===== src/rtl/riscv_pipe_pkg.sv =====
// rtl/riscv_pipe_pkg.sv - shared pipeline types and constants for the 5-stage RISC-V core
package riscv_pipe_pkg;

    typedef enum logic [1:0] {
        FETCH = 2'd0,
        DRAIN = 2'd1,
        HOLD  = 2'd2
    } fetch_state_t;

    localparam logic [31:0] NOP_INSTR = 32'h0000_0013;

    localparam logic [1:0] PCSRC_PLUS4  = 2'b00;
    localparam logic [1:0] PCSRC_BRANCH = 2'b01;
    localparam logic [1:0] PCSRC_JALR   = 2'b10;

    function automatic logic isRedirect(input logic [1:0] pcSrc);
        return pcSrc != PCSRC_PLUS4;
    endfunction

endpackage


===== src/rtl/if_id_reg.sv =====
// rtl/if_id_reg.sv - flush/stall/load/bubble pipeline register for PC, PC+4, instruction, valid
module if_id_reg
    import riscv_pipe_pkg::*;
#(
    parameter int XLEN = 32
) (
    input  logic            clk,
    input  logic            rst,
    input  logic            flush,
    input  logic            stall,
    input  logic            load,
    input  logic [XLEN-1:0] loadPC,
    input  logic [31:0]     loadInstr,
    output logic [XLEN-1:0] PC,
    output logic [XLEN-1:0] PCPlus4,
    output logic [31:0]     instr,
    output logic            valid
);

    always_ff @(posedge clk or posedge rst) begin
        if (rst) begin
            PC      <= '0;
            PCPlus4 <= '0;
            instr   <= NOP_INSTR;
            valid   <= 1'b0;
        end else if (flush) begin
            PC      <= '0;
            PCPlus4 <= '0;
            instr   <= NOP_INSTR;
            valid   <= 1'b0;
        end else if (stall) begin
            PC      <= PC;
            PCPlus4 <= PCPlus4;
            instr   <= instr;
            valid   <= valid;
        end else if (load) begin
            PC      <= loadPC;
            PCPlus4 <= loadPC + XLEN'(4);
            instr   <= loadInstr;
            valid   <= 1'b1;
        end else begin
            // Bubble: PC fields keep their last value, only the payload is killed.
            instr   <= NOP_INSTR;
            valid   <= 1'b0;
        end
    end

endmodule


===== src/rtl/fetch_unit.sv =====
// rtl/fetch_unit.sv - IF stage with variable-latency imem handshake; optional FETCH_PERF_CNT_EN perf counters
module fetch_unit
    import riscv_pipe_pkg::*;
#(
    parameter int              XLEN     = 32,
    parameter logic [XLEN-1:0] RESET_PC = '0
) (
    input  logic            clk,
    input  logic            rst,
    input  logic            stallF,
    input  logic            stallD,
    input  logic            flushD,
    input  logic [1:0]      PCSrcE,
    input  logic [XLEN-1:0] PCTargetE,
    input  logic [XLEN-1:0] ALUResultE,
    output logic            imemReq,
    output logic [XLEN-1:0] imemAddr,
    input  logic            imemAck,
    input  logic [31:0]     imemRdata,
    output logic [XLEN-1:0] PCD,
    output logic [XLEN-1:0] PCPlus4D,
    output logic [31:0]     instrD,
    output logic            validD,
    output logic [31:0]     perfBubbles,
    output logic [31:0]     perfRedirects
);

    fetch_state_t    state, stateNext;
    logic [XLEN-1:0] PCF, pcNext, PCPlus4F;
    logic [XLEN-1:0] redirPC, redirPCNext, target;
    logic [31:0]     holdInstr, holdInstrNext, availInstr;
    logic            redirect, available;

    assign redirect = isRedirect(PCSrcE);
    // Reserved encoding 11 falls through to the branch target.
    assign target   = (PCSrcE == PCSRC_JALR) ? (ALUResultE & ~XLEN'(1)) : PCTargetE;
    assign PCPlus4F = PCF + XLEN'(4);
    assign imemAddr = PCF;

    always_comb begin
        stateNext     = state;
        pcNext        = PCF;
        redirPCNext   = redirPC;
        holdInstrNext = holdInstr;
        imemReq       = 1'b1;
        available     = 1'b0;
        availInstr    = imemRdata;
        case (state)
            FETCH: begin
                if (imemAck) begin
                    if (redirect) begin
                        pcNext = target;
                    end else if (stallF) begin
                        holdInstrNext = imemRdata;
                        stateNext     = HOLD;
                    end else begin
                        available = 1'b1;
                        pcNext    = PCPlus4F;
                    end
                end else if (redirect) begin
                    redirPCNext = target;
                    stateNext   = DRAIN;
                end
            end
            DRAIN: begin
                // The in-flight request must retire before the new address is issued.
                if (redirect) begin
                    redirPCNext = target;
                end
                if (imemAck) begin
                    pcNext    = redirect ? target : redirPC;
                    stateNext = FETCH;
                end
            end
            HOLD: begin
                imemReq = 1'b0;
                if (redirect) begin
                    pcNext    = target;
                    stateNext = FETCH;
                end else if (!stallF) begin
                    available  = 1'b1;
                    availInstr = holdInstr;
                    pcNext     = PCPlus4F;
                    stateNext  = FETCH;
                end
            end
            default: begin
                stateNext = FETCH;
            end
        endcase
    end

    always_ff @(posedge clk or posedge rst) begin
        if (rst) begin
            state     <= FETCH;
            PCF       <= RESET_PC;
            redirPC   <= '0;
            holdInstr <= '0;
        end else begin
            state     <= stateNext;
            PCF       <= pcNext;
            redirPC   <= redirPCNext;
            holdInstr <= holdInstrNext;
        end
    end

    if_id_reg #(.XLEN(XLEN)) ifIdReg (
        .clk      (clk),
        .rst      (rst),
        .flush    (flushD),
        .stall    (stallD),
        .load     (available),
        .loadPC   (PCF),
        .loadInstr(availInstr),
        .PC       (PCD),
        .PCPlus4  (PCPlus4D),
        .instr    (instrD),
        .valid    (validD)
    );

`ifdef FETCH_PERF_CNT_EN
    logic [31:0] bubbleCnt, redirCnt;
    logic        bubbleLoad;

    assign bubbleLoad = !flushD && !stallD && !available;

    always_ff @(posedge clk or posedge rst) begin
        if (rst) begin
            bubbleCnt <= '0;
            redirCnt  <= '0;
        end else begin
            if (bubbleLoad && (bubbleCnt != 32'hFFFF_FFFF)) begin
                bubbleCnt <= bubbleCnt + 32'd1;
            end
            if (redirect && (redirCnt != 32'hFFFF_FFFF)) begin
                redirCnt <= redirCnt + 32'd1;
            end
        end
    end

    assign perfBubbles   = bubbleCnt;
    assign perfRedirects = redirCnt;
`else
    assign perfBubbles   = '0;
    assign perfRedirects = '0;
`endif

endmodule

===== config.mk =====
export PLATFORM = ihp-sg13g2
export DESIGN_NAME = fetch_unit
export DESIGN_NICKNAME = d
export VERILOG_FILES = /design/src/rtl/riscv_pipe_pkg.sv /design/src/rtl/if_id_reg.sv /design/src/rtl/fetch_unit.sv
export SDC_FILE = /design/constraint.sdc
export NUM_CORES = 1
export LEC_CHECK = 0
export BUFFER_PORTS_ARGS = -buffer_cell sg13g2_buf_4
export CORE_MARGIN = 24
export CORE_UTILIZATION = 50
export CTS_CLUSTER_SIZE = 6
export DETAILED_ROUTE_END_ITERATION = 7
export PLACE_DENSITY = 0.85
export SYNTH_ARGS = -nofsm -noshare
export SYNTH_HDL_FRONTEND = slang
export SYNTH_HIERARCHICAL = 1
export SYNTH_SLANG_ARGS = --single-unit

===== constraint.sdc =====
create_clock -name clk -period 5.04 [get_ports clk]
set_input_delay 1.512 -clock clk [delete_from_list [all_inputs] [get_ports clk]]
set_output_delay 1.512 -clock clk [all_outputs]
set_load 0.01 [all_outputs]

==> metrics.log, run 1 <==
[metrics] result of the run: finished, violations left
[metrics] violated checks: max-fanout violations
[metrics] design internal power: 3.42 mW
[metrics] Fill cells: 1687
[metrics] Achievable Freq: 317 MHz
[metrics] DRC viols: 0
[metrics] Setup Crit Path Kind: in2reg
[metrics] Detailed Route WL: 45.6 mm
[metrics] internal reg-to-reg setup slack: 2.88 ns
[metrics] length of the first detailed-routing pass in iterations: 5
[metrics] power density cells: 180 nW/um^2
[metrics] master of the slowest instance on the critical path: nor2b_1
[metrics] GRT Overall Usage: 10.2%
[metrics] CTS buffer count: 49
[metrics] drt initial violations: 656
[metrics] data arrival at the endpoint of the critical path: 3.41 ns
[metrics] Cell Count, Final, Fillers Out: 1432
[metrics] clock-pin slew on the worst setup and hold paths: 0.03 ns
[metrics] H-tree depth reported by CTS: 5
[metrics] measured slew at the worst slew-check pin: 0.500 ns
[metrics] synthesis-stage register bit count: 193
[metrics] Main synth FF type: dfrbpq_1
[metrics] Synth top area share: 51.2%
[metrics] Setup Total Neg Slack: 0 ns
[metrics] Setup Skew: 0.00554 ns
[metrics] setup repair after global routing missed its margin: false
[metrics] setup slack after placement: 1.55 ns
[metrics] dominant cell type by area after synthesis: dfrbpq_1
[metrics] count of unique library cells instantiated by Yosys: 36
[metrics] part of the power in the clock network: 33.2%
[metrics] buffer count from post-CTS setup fixing: 0
[metrics] Well Taps: 0
[metrics] number of failing hold endpoints at the final stage: 0
[metrics] number of instances in the placed design: 1382
[metrics] number of I/O pins: 298
[metrics] share of the core filled with cells in the final layout: 64.7%
[metrics] IR Drop Worst-Case VDD: 0.0102 V
[metrics] sort of element at the start of the critical path: input port
[metrics] # diodes: 0
[metrics] share of post-route cells with drive strength above 1: 20.3%
[metrics] maximum buffer depth of the clock tree: 3
[metrics] part of the total power dissipated in combinational logic: 11.1%
[metrics] class of the most critical hold timing path: reg2reg
[metrics] final hold slack: 0.284 ns
[metrics] via count of the first global-routing pass: 9047
[metrics] DP Wirelength: 36.9 mm
[metrics] pins over their fanout limit: 1
[metrics] number of input and output port buffers inserted: 232
[metrics] leakage power: 997 nW
[metrics] antenna-violating nets left: 0
[metrics] number of max-capacitance violations reported: 0
[metrics] Net Sw Frac: 18.9%
[metrics] data required time at the worst endpoint: 5.30 ns
[metrics] number of placement rows: 50
[metrics] worst rel slew slack: 80.1%
[metrics] Nets: 1537
[metrics] number of antenna violations at the first check in global routing: 0
[metrics] CTS Root Cell: buf_8
[metrics] NetSw: 0.795 mW
[metrics] number of hold-repair buffers added at the cts stage: 0
[metrics] CTS tree: done
[metrics] fraction of the cycle the final worst path needs: 62.5%
[metrics] worst r2r path cells: 11
[metrics] max-slew violations: 0
[metrics] die extent in x: 240 um
[metrics] pin count of the biggest net entering global routing: 17
[metrics] main area contributors after synthesis: dfrbpq_1 51%, a22oi_1 8.6%, mux2_1 6.4%, buf_1 4.6%, o21ai_1 4.6%
[metrics] Crit Path Max Fanout: 8
[metrics] Syn Inst Count: 1098
[metrics] netlist area before placement: 18500 um^2
[metrics] number of setup violations in the final report: 0
[metrics] sequential cell fraction of total power: 55.8%
[metrics] cell with the most instances on the worst path: buf_1
[metrics] total number of yosys warnings: 4
[metrics] number of cells on the worst hold path: 2
[metrics] global-route wire length before repair: 67.3 mm
[metrics] layout overhead on the synthesized area: 27.2%
[metrics] setup slack of the critical path after layout: 1.89 ns
[metrics] # clock sinks: 193
[metrics] placeable core area: 36300 um^2
[metrics] final critical-path required period: 3.15 ns
[metrics] effective utilization at floorplan: 50.9%
[metrics] Synth Area per Inst: 16.8 um^2
[metrics] via count: 9281
[metrics] die area: 57700 um^2
[metrics] slowest cell delay on critical path: 0.28 ns
[metrics] number of resized instances in the post-cts repair step: 0
[metrics] total overflow reported by the global router: 0
[metrics] number of vias per cell after detailed routing: 6.48
[metrics] chip height: 240 um
[metrics] insertion delay to the later sink of the worst-skew pair: 0.37 ns
[metrics] post-DR wirelength/cell: 31.8 um
[metrics] Crit. End Element: flop
[metrics] CP Cell Sequence: buf_4 -> nor3_1 -> o21ai_1 -> nor2_1 -> nor2b_1 -> nor2b_1 -> buf_1 -> buf_1 -> buf_1 -> buf_1 -> a22oi_1 -> inv_1
[metrics] sequential cell area fraction in the yosys report: 51.2%
[metrics] routability congestion estimate from global placement: 0.591
-- cell usage in the layout (no fill, tap or decap), drive strengths merged, types with 13 or more instances in the layout --
| cell type | count |
|---|---|
| buf | 419 |
| dfrbpq | 193 |
| a22oi | 146 |
| inv | 112 |
| o21ai | 93 |
| nand2 | 71 |
| mux2 | 65 |
| tielo | 64 |
| nand3 | 37 |
| and2 | 36 |
| nand4 | 28 |
| nor2 | 22 |
| a21oi | 20 |
| a21o | 16 |
| xnor2 | 15 |
| a221oi | 14 |
| nor2b | 13 |
-- flip-flops by register name (all words and copies together), names as in the netlist --
| register | cells |
|---|---|
| ifIdReg/valid | 1 |
| imemAddr | 32 |
| redirPC | 32 |
| ifIdReg/PC | 32 |
| state | 2 |
| ifIdReg/PCPlus4 | 30 |
| holdInstr | 32 |
| ifIdReg/instr | 32 |
-- critical path, delay by kind of cell --
family | cells | cell delay, ns
buffers and inverters | 6 | 0.91
AOI/OAI and AO/OA | 2 | 0.22
and+or+nand+nor | 4 | 0.77
-- power by group through the flow --
stage / combinational [mW] / clock, mW / sequential [mW]
after floorplan: 0.246 / 0 / 2.37
after global routing: 0.510 / 1.47 / 2.36
after detailed placement: 0.455 / 0 / 2.37
after global placement: 0.446 / 0 / 2.36
after CTS: 0.460 / 1.41 / 2.35
final: 0.466 / 1.40 / 2.35
-- metal layers --
| metal | wire length (um) | GRT usage [%] |
|---|---|---|
| Metal2 | 22300 | 24.7 |
| Metal3 | 21300 | 16.8 |
| Metal4 | 1990 | 0.113 |
| Metal5 | 0 | 0 |
-- cell type report --
cell class	instances	area, um^2	area share (%)
Sequential cell	193	9450	40.3
Clock inverter	1	5.44	0.0232
Tie cell	64	464	1.98
Inverter	111	604	2.57
Clock buffer	49	1500	6.41
Timing Repair Buffer	370	4370	18.6
Multi-Input combinational cell	644	7080	30.1
-- final timing paths --
check | endpoint | start
setup / recovery | ifIdReg/PC[4]$_DFFE_PP0P_ | PCSrcE[0]
hold / removal | redirPC[23]$_DFFE_PP0P_ | redirPC[23]$_DFFE_PP0P_
setup reg to reg | ifIdReg/PC[4]$_DFFE_PP0P_ | state[0]$_DFFE_PP0P_
hold reg to reg | redirPC[23]$_DFFE_PP0P_ | redirPC[23]$_DFFE_PP0P_
max in group asynchronous | ifIdReg/PC[13]$_DFFE_PP0P_ | rst
min in group asynchronous | holdInstr[14]$_DFFE_PP0P_ | rst
-- cells by family (layout without fill, tap and decap cells) --
family	count (synthesis)	count (layout)	synth area share, %
flops	193	193	51.2
other cells	1	64	0.0393
simple gates	264	264	13.5
xor+xnor	26	26	2.04
mux	65	65	6.39
buf+inv	260	531	10.4
compound gates	289	289	16.3
-- cells in the mapped netlist (20+ instances only) --
| cell | number |
|---|---|
| dfrbpq_1 | 193 |
| a22oi_1 | 146 |
| buf_1 | 117 |
| inv_1 | 111 |
| o21ai_1 | 93 |
| nand2_1 | 71 |
| mux2_1 | 65 |
| nand3_1 | 37 |
| and2_1 | 36 |
| nand4_1 | 28 |
| nor2_1 | 21 |
| a21oi_1 | 20 |
-- through the flow --
stage	cell area (um^2)	total power, mW
6_report	23500	4.21
5_1_grt	23500	4.34
4_1_cts	23500	4.22
3_5_place_dp	22000	2.82
3_3_place_gp	22000	2.81
2_1_floorplan	18900	2.62
Note: power is estimated with default switching activity, not from simulation.
==> run 2: changes to the inputs <==
--- a/config.mk
+++ b/config.mk
@@ -7,10 +7,10 @@
 export LEC_CHECK = 0
 export BUFFER_PORTS_ARGS = -buffer_cell sg13g2_buf_4
 export CORE_MARGIN = 24
-export CORE_UTILIZATION = 50
+export CORE_UTILIZATION = 49
 export CTS_CLUSTER_SIZE = 6
 export DETAILED_ROUTE_END_ITERATION = 7
-export PLACE_DENSITY = 0.85
+export PLACE_DENSITY = 0.87
 export SYNTH_ARGS = -nofsm -noshare
 export SYNTH_HDL_FRONTEND = slang
 export SYNTH_HIERARCHICAL = 1
==> constraint.sdc (replaced) <==
create_clock -name clk -period 2.75 [get_ports clk]
set_input_delay 0.825 -clock clk [delete_from_list [all_inputs] [get_ports clk]]
set_output_delay 0.825 -clock clk [all_outputs]
set_load 0.01 [all_outputs]
==> run 2 against run 1 <==
Net effect: the flow still finishes with violations (max-fanout violations); count of clock-buffer cells in the layout is the same; final area up 0.76%; clock skew increased by 0.0028 ns.
==> metrics.log, run 2 (same netlist as run 1, synthesis figures left out) <==
[metrics] result of the run: finished, violations left
[metrics] CTS buffer count: 49
[metrics] total area of sequential cells: 9450 um^2
[metrics] post-DR wirelength/cell: 32.2 um
[metrics] CTS tree: done
[metrics] pins over their fanout limit: 1
[metrics] share of post-route cells with drive strength above 1: 21.1%
[metrics] pin count of the biggest net entering global routing: 17
[metrics] Nets: 1553
[metrics] commonest non-fill, non-tap cells in the layout: 233 x buf_4, 193 x dfrbpq_1, 146 x a22oi_1
[metrics] Achievable Freq: 500 MHz
[metrics] length of the first detailed-routing pass in iterations: 5
[metrics] Well Taps: 0
[metrics] routability congestion estimate from global placement: 0.598
[metrics] clock-pin slew on the worst setup and hold paths: 0.03 ns
[metrics] class of the most critical hold timing path: reg2reg
[metrics] CTS Root Cell: buf_8
[metrics] number of I/O pins: 298
[metrics] worst r2r path cells: 6
[metrics] commonest non-fill, non-tap cell in the layout: buf_4
[metrics] number of resized instances in the post-cts repair step: 0
[metrics] beginning of the critical path: PCSrcE[0]
[metrics] total overflow reported by the global router: 0
[metrics] Crit Path Max Fanout: 7
[metrics] via count of the first global-routing pass: 9265
[metrics] number of antenna violations at the first check in global routing: 0
[metrics] Setup Total Neg Slack: 0 ns
[metrics] drt initial violations: 633
[metrics] number of max-capacitance violations reported: 0
[metrics] buffer count from post-CTS setup fixing: 0
[metrics] global-route wire length before repair: 69.0 mm
[metrics] Setup Crit Path Kind: in2reg
[metrics] placeable core area: 36700 um^2
[metrics] Design Power: 7.75 mW
[metrics] Fill cells: 1733
[metrics] fraction of the cycle the final worst path needs: 72.7%
[metrics] die extent in x: 242 um
[metrics] effective utilization at floorplan: 50.4%
[metrics] part of the power in the clock network: 33.2%
[metrics] antenna-violating nets left: 0
[metrics] data arrival at the endpoint of the critical path: 2.25 ns
[metrics] IR Drop Worst-Case VDD: 0.00625 V
[metrics] data required time at the worst endpoint: 3.01 ns
[metrics] maximum buffer depth of the clock tree: 3
[metrics] worst rel slew slack: 78.7%
[metrics] H-tree depth reported by CTS: 5
[metrics] number of failing hold endpoints at the final stage: 0
[metrics] number of placement rows: 50
[metrics] sort of element at the start of the critical path: input port
[metrics] # clock sinks: 193
[metrics] layer with the highest usage after global routing: Metal2
[metrics] Metal4 demand-to-capacity share in global routing: 0.178%
[metrics] power density cells: 328 nW/um^2
[metrics] # diodes: 0
[metrics] layout overhead on the synthesized area: 28.1%
[metrics] multi-input gate area in the final layout: 7080 um^2
[metrics] setup repair after global routing missed its margin: false
[metrics] GRT Overall Usage: 10.3%
[metrics] number of vias per cell after detailed routing: 6.44
[metrics] number of hold-repair buffers added at the cts stage: 0
[metrics] insertion delay to the later sink of the worst-skew pair: 0.37 ns
[metrics] sequential cell fraction of total power: 55.7%
[metrics] number of setup violations in the final report: 0
[metrics] chip height: 242 um
[metrics] max-slew violations: 0
[metrics] Crit. End Element: flop
[metrics] DRC viols: 0
[metrics] violated checks: max-fanout violations
[metrics] die area: 58600 um^2
[metrics] Metal2 usage in global routing: 25.0%
[metrics] measured slew at the worst slew-check pin: 0.533 ns
[metrics] final critical-path required period: 2.00 ns
[metrics] DP Wirelength: 37.6 mm
[metrics] capture point of the worst path: ifIdReg/PC[2]$_DFFE_PP0P_
[metrics] Metal3 track demand over resource: 16.8%
[metrics] design internal power: 6.27 mW
[metrics] number of input and output port buffers inserted: 232
[metrics] NetSw: 1.48 mW
[metrics] reg-to-reg critical path startpoint: imemAddr[3]$_DFFE_PP0P_
[metrics] leakage power: 1010 nW
[metrics] part of the total power dissipated in combinational logic: 11.2%
[metrics] Setup Skew: 0.00830 ns
[metrics] Detailed Route WL: 46.6 mm
[metrics] via count: 9319
[metrics] Net Sw Frac: 19.1%
[metrics] Worst R2R End: imemAddr[28]$_DFFE_PP0P_
[metrics] internal reg-to-reg setup slack: 0.94 ns
[run 2: final cells by class]
cell class,count,share of cell area [%]
Clock inverter,1,0.0230
Multi-Input combinational cell,644,29.9
Tie cell,64,1.96
Inverter,111,2.55
Sequential cell,193,40.0
Timing Repair Buffer,386,19.2
Clock buffer,49,6.36
[run 2: power groups by stage]
| stage | logic (mW) | registers [mW] | clock network (mW) |
|---|---|---|---|
| 6_report | 0.866 | 4.31 | 2.57 |
| 5_1_grt | 0.948 | 4.34 | 2.71 |
| 2_1_floorplan | 0.450 | 4.35 | 0 |
| 4_1_cts | 0.856 | 4.31 | 2.59 |
| 3_5_place_dp | 0.849 | 4.34 | 0 |
| 3_3_place_gp | 0.824 | 4.33 | 0 |
[run 2: how the worst min path moves through the flow]
| stage | start | endpoint | slack [ns] | cells after the start |
|---|---|---|---|---|
| after floorplan | ifIdReg/instr[0]$_DFFE_PP1P_ | ifIdReg/instr[0]$_DFFE_PP1P_ | 0.26 | 2 |
| after global placement | redirPC[2]$_DFFE_PP0P_ | redirPC[2]$_DFFE_PP0P_ | 0.27 | 2 |
| after detailed placement | redirPC[20]$_DFFE_PP0P_ | redirPC[20]$_DFFE_PP0P_ | 0.28 | 2 |
| after CTS | redirPC[20]$_DFFE_PP0P_ | redirPC[20]$_DFFE_PP0P_ | 0.28 | 2 |
| after global routing | ifIdReg/instr[1]$_DFFE_PP1P_ | ifIdReg/instr[1]$_DFFE_PP1P_ | 0.30 | 2 |
| final | redirPC[20]$_DFFE_PP0P_ | redirPC[20]$_DFFE_PP0P_ | 0.28 | 2 |
[run 2: routing by layer]
layer   wire [um]  part of all wire [%]  up-vias
Metal4       2030                   4.4        5
Metal2      23000                    49     4346
Metal3      21500                    46      352
Metal5         28                 0.060        -
Metal1          -                     -     4616
[run 2: critical path: stages]
cell	delay [ns]
buf_4	0.08
nor3_1	0.24
o21ai_1	0.12
nor2_1	0.09
nor2b_1	0.16
nor2b_1	0.19
buf_1	0.19
buf_1	0.19
a22oi_1	0.11
inv_1	0.05
[run 2: through the flow]
stage | hold slack [ns] | setup WS, ns | instances | area, um^2 | util, %
finish | 0.284 | 0.750 | 1448 | 23700 | 64.6
global route | 0.295 | 0.591 | 1448 | 23700 | 64.6
CTS | 0.284 | 0.772 | 1448 | 23700 | 64.6
detailed placement | 0.277 | 0.382 | 1398 | 22200 | 60.4
global placement | 0.272 | 0.455 | 1398 | 22200 | 60.4
floorplan | 0.263 | 0.0288 | 1161 | 18900 | -
